<file path="config.mk">
export PLATFORM = ihp-sg13g2
export DESIGN_NAME = edabk_transmitter_datapath
export DESIGN_NICKNAME = d
export VERILOG_FILES = /design/src/rtl/edabk_transmitter_datapath.sv
export SDC_FILE = /design/constraint.sdc
export NUM_CORES = 1
export LEC_CHECK = 0
export BUFFER_PORTS_ARGS = -buffer_cell sg13g2_buf_1
export CORE_AREA = 20 20 83 86
export CTS_BUF_LIST = sg13g2_buf_16
export DETAILED_ROUTE_END_ITERATION = 10
export DIE_AREA = 0 0 103 106
export HOLD_SLACK_MARGIN = 0.06
export PLACE_DENSITY = 0.63
export SLEW_MARGIN = 10
export SYNTH_ARGS = -nofsm -noshare
export SYNTH_HDL_FRONTEND = slang
export SYNTH_SLANG_ARGS = --single-unit
</file>
<file path="constraint.sdc">
create_clock -name bclk -period 0.8 [get_ports bclk]
set_input_delay 0.04 -clock bclk [delete_from_list [all_inputs] [get_ports bclk]]
set_output_delay 0.04 -clock bclk [all_outputs]
set_load 0.01 [all_outputs]
</file>
<file path="src/rtl/edabk_transmitter_datapath.sv">
// ----------------------------------------------------------------------------
// edabk_transmitter_datapath
//
// UART transmitter datapath and bit timer. It takes the load/shift/clear
// strobes from the transmitter controller, serialises a frame onto tx and
// returns a one-cycle done strobe in the last bclk of every bit period.
//
// Frame on the line: start(0), DATA_WIDTH data bits LSB-first, an optional
// parity bit, then stop(1).
//
// Ports
//   bclk        in   baud clock
//   reset_n     in   asynchronous reset, active-low
//   tx_data     in   DATA_WIDTH data word, sampled on load
//   parity      in   1: frame carries a parity bit
//   parity_odd  in   1: odd parity, 0: even parity (sampled on load)
//   load        in   load a new frame and start the bit timer
//   shift       in   advance to the next frame bit
//   clear       in   abort / go idle: line high, timer stopped
//   tx          out  serial line, driven straight from a flop
//   done        out  high in the last bclk of the current bit period
//   busy        out  frame loaded and bit timer running
// ----------------------------------------------------------------------------
`ifndef CFG_CLK_DIV
`define CFG_CLK_DIV 16
`endif
`ifndef CFG_DATA_WIDTH
`define CFG_DATA_WIDTH 8
`endif

module edabk_transmitter_datapath #(
    parameter int CLK_DIV    = `CFG_CLK_DIV,
    parameter int DATA_WIDTH = `CFG_DATA_WIDTH,
    parameter int DIV_WIDTH  = $clog2(CLK_DIV),
    parameter int SREG_WIDTH = DATA_WIDTH + 3
) (
    input  logic                  bclk,
    input  logic                  reset_n,
    input  logic [DATA_WIDTH-1:0] tx_data,
    input  logic                  parity,
    input  logic                  parity_odd,
    input  logic                  load,
    input  logic                  shift,
    input  logic                  clear,
    output logic                  tx,
    output logic                  done,
    output logic                  busy
);

    localparam logic [DIV_WIDTH-1:0] CNT_MAX = DIV_WIDTH'(CLK_DIV - 1);

    logic [SREG_WIDTH-1:0] sreg_q, sreg_d;
    logic [DIV_WIDTH-1:0]  bit_cnt_q, bit_cnt_d;
    logic                  active_q, active_d;
    logic                  par_bit;

    assign par_bit = (^tx_data) ^ parity_odd;

    always_comb begin
        sreg_d    = sreg_q;
        bit_cnt_d = bit_cnt_q;
        active_d  = active_q;

        // Free-running bit timer; wraps so done keeps repeating if the
        // controller never shifts.
        if (active_q) begin
            bit_cnt_d = (bit_cnt_q == CNT_MAX) ? '0 : bit_cnt_q + 1'b1;
        end

        if (clear) begin
            sreg_d    = '1;
            bit_cnt_d = '0;
            active_d  = 1'b0;
        end else if (load) begin
            // Unused parity slot is filled with 1 so the frame simply has a
            // second stop-level bit at the top that is never reached.
            sreg_d    = parity ? {1'b1, par_bit, tx_data, 1'b0}
                               : {2'b11, tx_data, 1'b0};
            bit_cnt_d = '0;
            active_d  = 1'b1;
        end else if (shift) begin
            // Shifting in 1s keeps the line at idle level past the stop bit.
            sreg_d    = {1'b1, sreg_q[SREG_WIDTH-1:1]};
            bit_cnt_d = '0;
        end
    end

    always_ff @(posedge bclk or negedge reset_n) begin
        if (!reset_n) begin
            sreg_q    <= '1;
            bit_cnt_q <= '0;
            active_q  <= 1'b0;
        end else begin
            sreg_q    <= sreg_d;
            bit_cnt_q <= bit_cnt_d;
            active_q  <= active_d;
        end
    end

    assign tx   = sreg_q[0];
    assign done = active_q && (bit_cnt_q == CNT_MAX);
    assign busy = active_q;

endmodule

</file>
==> impl_metrics.py, run 1 <==
metrics = {
    "status": {
        "status": "completed",
    },
    "finish": {
        "nFillCells": 231,
        "antenna_cells": 0,
        "drive_above_1_share": 0.0965,
        "fin_util": 0.496,
        "final_common_cell": "buf_1",
        "mostFrequentLayoutCells": "25 x buf_1, 13 x dfrbpq_1, 12 x nor2_1, 10 x o21ai_1, 10 x nand2_1",
        "fin_nets": 130,
        "syn_to_final_growth_pct": 29.6,
    },
    "setup_path": {
        "arrival_ps": 700,
        "cp-start-kind": "flop",
        "cp_max_fo": 2,
        "setup.worst_path.start": "bit_cnt_q[1]",
        "path_class": "flop to primary output",
        "crit_chain": "nand3_1 > nor2_2 > and2_1 > buf_2",
        "cp-end-kind": "primary output",
        "required_ps": 760,
        "max_stage_delay_ps": 180,
        "r2r_start": "bit_cnt_q[1]",
        "slowest_stage": "dfrbpq_2",
    },
    "floorplan": {
        "core_area_sq_mm": 0.00377,
        "start_util": 0.383,
        "rows": 16,
        "dieArea_sq_mm": 0.0109,
        "fp.dieH_um": 106,
        "io_pins": 18,
        "tap_cells": 0,
        "die_x_um": 103,
    },
    "placement": {
        "port_buffers": 17,
        "dp_hpwl_mm": 1.88,
        "gp_congestion": 0.506,
    },
    "sta": {
        "rsz0062_at_grt": "yes",
        "worst_slew_pin_slew_ps": 221,
        "finalMaxSlewViolations": 0,
        "setup_viol": 0,
        "fin_hold_ws_ps": 99.0,
        "period_needed_ps": 742,
        "fmax_ghz": 1.35,
        "finalClockSkew_ps": 0.152,
        "fin_crit_sh": 0.927,
        "hold_violations": 0,
        "slew_headroom": 0.912,
        "drv_fanout": 0,
    },
    "power_and_ir_drop": {
        "power.leakage_uw": 0.129,
        "comb_power_share": 0.072,
        "peakVddDrop_v": 0.0129,
        "total_power_uw": 2430,
        "clkPwrFrac": 0.485,
        "p_sw_uw": 365,
        "power_frac_seq": 0.443,
        "power_density_mw_per_mm2": 1300,
        "p_sw_frac": 0.150,
        "p_int_uw": 2060,
    },
    "drt": {
        "drt-metal2-wl_mm": 1.29,
        "drt_pass1_iterations": 2,
        "drc_errors": 0,
        "wl_metal3_mm": 1.09,
        "drt_wl_total_mm": 2.40,
        "via_per_inst": 5.18,
        "vias": 591,
        "dr_wl_metal4_um": 15,
        "detail_route.wl_per_cell_um": 21.0,
        "drt-initial-drc-count": 13,
        "antenna_left": 0,
    },
    "logic_synthesis": {
        "synth.largest_area_cell": "dfrbpq_1",
        "synth_area_leaders": "dfrbpq_1 51%, mux2_1 10%, xnor2_1 9.0%",
        "syn_nets": 99,
        "ys_seq_area_frac": 0.509,
        "synth_flop_cell": "dfrbpq_1",
        "synth_cell_type_count": 16,
        "netlist_instances": 84,
        "synth.top_cell.area_share": 0.509,
        "synth_area_sq_mm": 0.00144,
        "ys_warn_count": 1,
        "syn_avg_cell_area_sq_um": 17.2,
        "ys_ff_latch": 15,
    },
    "clocking": {
        "path_clk_slew_ps": 20,
        "clk_path_buf_depth": 2,
        "cts_tree": "done",
        "clock-root-buffer": "buf_16",
        "clk_latency_ps": 130,
        "clock-sinks": 15,
        "cts_buffers": 5,
        "cts_htree_levels": 2,
    },
    "global_route": {
        "antenna_found_initial": 0,
        "grt_usage": 0.0346,
        "grt_pass1_vias": 634,
        "grt_pass1_wl_mm": 3.87,
        "grt-ovfl-total": 0,
        "grt_max_degree": 9,
    },
    "hold_path": {
        "worstHoldPathType": "input pin to async pin",
    },
    "job": {
        "drv_cap": 0,
    },
}
-- power groups by stage --
stage | Clock [uW] | Sequential, uW | Combinational [uW]
finish | 1180 | 1080 | 175
global route | 1220 | 1080 | 194
CTS | 1190 | 1070 | 177
detailed placement | 0 | 1080 | 176
global placement | 0 | 1080 | 173
floorplan | 0 | 1080 | 114
-- Yosys cell counts (all sizes together) (2+ instances only) --
library cell / instances
a21oi: 2
buf: 4
dfrbpq: 15
inv: 5
mux2: 8
nand2: 10
nor2: 13
o21ai: 10
xnor2: 9
xor2: 3
-- area by class of cell --
class,count,area [sq um],share of cell area
clock buffer,5,227,0.121
clock inverter,1,5.44,0.00291
inverter,5,27.2,0.0145
timing repair buffer,28,223,0.119
sequential,15,738,0.394
multi-input combinational,60,651,0.348
-- final timing paths --
kind / endpoint / slack [ps] / depth (start not counted)
setup / recovery: done / 60 / 4
hold / removal: sreg_q[3] / 100 / 1
hold reg to reg: sreg_q[9] / 290 / 2
max in group asynchronous: bit_cnt_q[2] / 410 / 2
setup reg to reg: bit_cnt_q[2] / 120 / 4
min in group bclk: sreg_q[9] / 120 / 3
-- per-stage QoR --
step	setup TNS [ps]	area, sq um	instances	setup slack, ps
after detailed placement	0	1620	106	20.6
final	0	1870	114	58.1
after global placement	0	1620	106	72.1
after CTS	0	1860	113	6.03
after floorplan	0	1440	84	94.4
after global routing	-10.2	1870	114	-10.2
-- timing repair --
item | in CTS | in global routing
setup buffers | 1 | 2
resized for setup | 0 | 4
pin swaps | 1 | 4
hold buffers | 0 | 0
setup endpoints to repair | 1 | 1
-- state kept, by name (all words and copies together), names as in the netlist --
name,cells
sreg_q,10
busy,1
bit_cnt_q,4
-- routing by layer --
layer | part of all wire | vias up | GRT usage
Metal3 | 0.46 | 2 | 0.0573
Metal2 | 0.54 | 246 | 0.0851
Metal4 | 0.0063 | 0 | 0
Metal5 | 0 | - | 0
Metal1 | - | 343 | -
-- cells by family (layout without fill, tap and decap cells) --
kind of cell           count (synthesis)  after routing  share of synthesized area
AND/OR/NAND/NOR                       28             28                      0.152
flip-flops                            15             15                      0.509
AO/OA/AOI/OAI                         12             12                     0.0754
XOR/XNOR                              12             12                      0.121
buffers and inverters                  9             39                     0.0427
multiplexers                           8              8                      0.101
-- critical path: cells and delay by family, from the launching register on --
kind	cells	cell delay, ps
AND/OR/NAND/NOR	3	310
flip-flops	1	180
buffers and inverters	1	80
(Power assumes the default switching activity.)
==> run 2, diff against run 1 <==
- SETUP_SLACK_MARGIN: default -> 0.2
==> run 2 against run 1 <==
  * Register-to-register slack got worse by 20 ps
  * Critical path depth did not move
  * Clock-buffer cell count did not move
  * Non-clock buffer count did not move
  * Clock power barely moved
  * Global-route usage fell by 0.13 points
  * Setup slack improved by 31 ps
  * Maximum frequency rose by 4.3%
  * Hold slack improved by 9.0 ps
==> impl_metrics.py, run 2 (synthesis results as in run 1) <==
metrics = {
    "floorplan": {
        "rows": 16,
        "start_util": 0.383,
        "core_area_sq_mm": 0.00377,
        "io_pins": 18,
        "dieArea_sq_mm": 0.0109,
        "fp.dieH_um": 106,
        "tap_cells": 0,
        "die_x_um": 103,
    },
    "setup_path": {
        "cp-end-kind": "primary output",
        "max_stage_delay_ps": 180,
        "path_class": "flop to primary output",
        "required_ps": 760,
        "slowest_stage": "dfrbpq_2",
        "arrival_ps": 670,
        "r2r_slack_ps": 100,
        "crit_family": "simple AND/OR/NAND/NOR gates",
        "r2r_start": "bit_cnt_q[1]",
        "path_buf_inv": 1,
        "cp-start-kind": "flop",
        "cp_max_fo": 2,
        "crit_cells": 4,
        "r2r_cells": 5,
        "crit_chain": "nand3_1 > nor2_2 > and2_1 > buf_2",
        "reg2reg_to": "bit_cnt_q[3]",
    },
    "finish": {
        "antenna_cells": 0,
        "largest_reg_flops": 10,
        "mostFrequentLayoutCells": "19 x buf_1, 12 x nor2_1, 11 x dfrbpq_1, 10 x o21ai_1, 10 x nand2_1",
        "postLayoutCellArea_sq_mm": 0.00200,
        "drive_above_1_share": 0.167,
        "top_register": "sreg_q",
        "final_common_cell": "buf_1",
        "fin_nets": 130,
        "syn_to_final_growth_pct": 38.7,
    },
    "global_route": {
        "grt_pass1_vias": 624,
        "grt-ovfl-total": 0,
        "grt_usage": 0.0332,
        "grt_max_degree": 9,
        "antenna_found_initial": 0,
        "grt_pass1_wl_mm": 3.69,
    },
    "clocking": {
        "path_clk_slew_ps": 20,
        "cts_buffers": 5,
        "clk_path_buf_depth": 2,
        "clock-sinks": 15,
        "postCtsHoldBufs": 0,
        "clk_latency_ps": 130,
        "cts_tree": "done",
        "clock-root-buffer": "buf_16",
        "cts_htree_levels": 2,
    },
    "power_and_ir_drop": {
        "power_density_mw_per_mm2": 1230,
        "power.leakage_uw": 0.124,
        "total_power_uw": 2460,
        "peakVddDrop_v": 0.0127,
    },
    "drt": {
        "drt_wl_total_mm": 2.46,
        "detail_route.wl_per_cell_um": 21.6,
        "drc_errors": 0,
        "antenna_left": 0,
        "vias": 578,
        "via_per_inst": 5.07,
        "drt-initial-drc-count": 16,
        "drt_pass1_iterations": 4,
    },
    "sta": {
        "setup_viol": 0,
        "worst_slew_pin_slew_ps": 179,
        "setup_tns_ps": 0,
        "hold_violations": 0,
        "fin_hold_ws_ps": 108,
        "slew_headroom": 0.928,
        "fin_crit_sh": 0.889,
        "finalClockSkew_ps": 0.792,
        "period_needed_ps": 711,
        "finalMaxSlewViolations": 0,
        "rsz0062_at_grt": "yes",
        "fmax_ghz": 1.41,
        "finalWorstSetupSlack_ps": 88.7,
        "drv_fanout": 0,
    },
    "job": {
        "drv_cap": 0,
    },
    "placement": {
        "port_buffers": 17,
        "dp_hpwl_mm": 1.93,
        "gp_congestion": 0.528,
        "pre_cts_ws_ps": 44.0,
        "post_dp_cell_area_sq_mm": 0.00161,
    },
    "hold_path": {
        "worstHoldPathType": "input pin to flop",
        "min_from": "parity",
        "hold_depth": 3,
        "whs_endpoint": "sreg_q[9]",
    },
    "status": {
        "status": "completed",
    },
}
-- run 2: worst max path at each step --
stage / from / to / slack (ps)
2_1_floorplan: busy / bit_cnt_q[3] / 140
3_3_place_gp: tx_data[2] / sreg_q[9] / 70
3_5_place_dp: tx_data[0] / sreg_q[9] / 40
4_1_cts: bit_cnt_q[1] / done / 80
5_1_grt: bit_cnt_q[1] / done / 40
6_report: bit_cnt_q[1] / done / 90
-- run 2: what timing repair did --
action                                  in CTS  in global routing
endpoints found under the setup margin       9                  9
pin swaps                                    7                  4
gates resized for setup                      6                 11
setup buffers                                3                  1
hold endpoints to repair                     0                  0
-- run 2: final cells by class --
class / instances / area, sq um
Timing Repair Buffer: 28 / 350
Clock buffer: 5 / 227
Inverter: 5 / 27.2
Clock inverter: 1 / 5.44
Fill cell: 225 / 1770
Sequential cell: 15 / 742
Multi-Input combinational cell: 60 / 651
-- run 2: power by group --
part           switching [uW]  internal [uW]  total (uW)
combinational            86.8            118         204
clock                     266            910        1180
sequential               12.7           1070        1080
total                     365           2090        2460
-- run 2: tightest hold or removal path, delay by kind of cell --
family / cells / cell delay [ps]
AO/OA/AOI/OAI: 1 / 60
buffers and inverters: 1 / 50
AND/OR/NAND/NOR: 1 / 50
-- run 2: routing by layer --
metal	GRT usage	share of wire	vias to the layer above	wire [um]
Metal5	0	0	-	0
Metal3	0.0523	0.45	4	1100
Metal1	-	-	345	-
Metal4	0	0.0041	0	10
Metal2	0.0855	0.55	229	1350
-- run 2: per-stage QoR --
step                instances   util
floorplan                  84      -
global placement          104  0.427
detailed placement        104  0.427
CTS                       113  0.503
global route              114  0.531
finish                    114  0.531
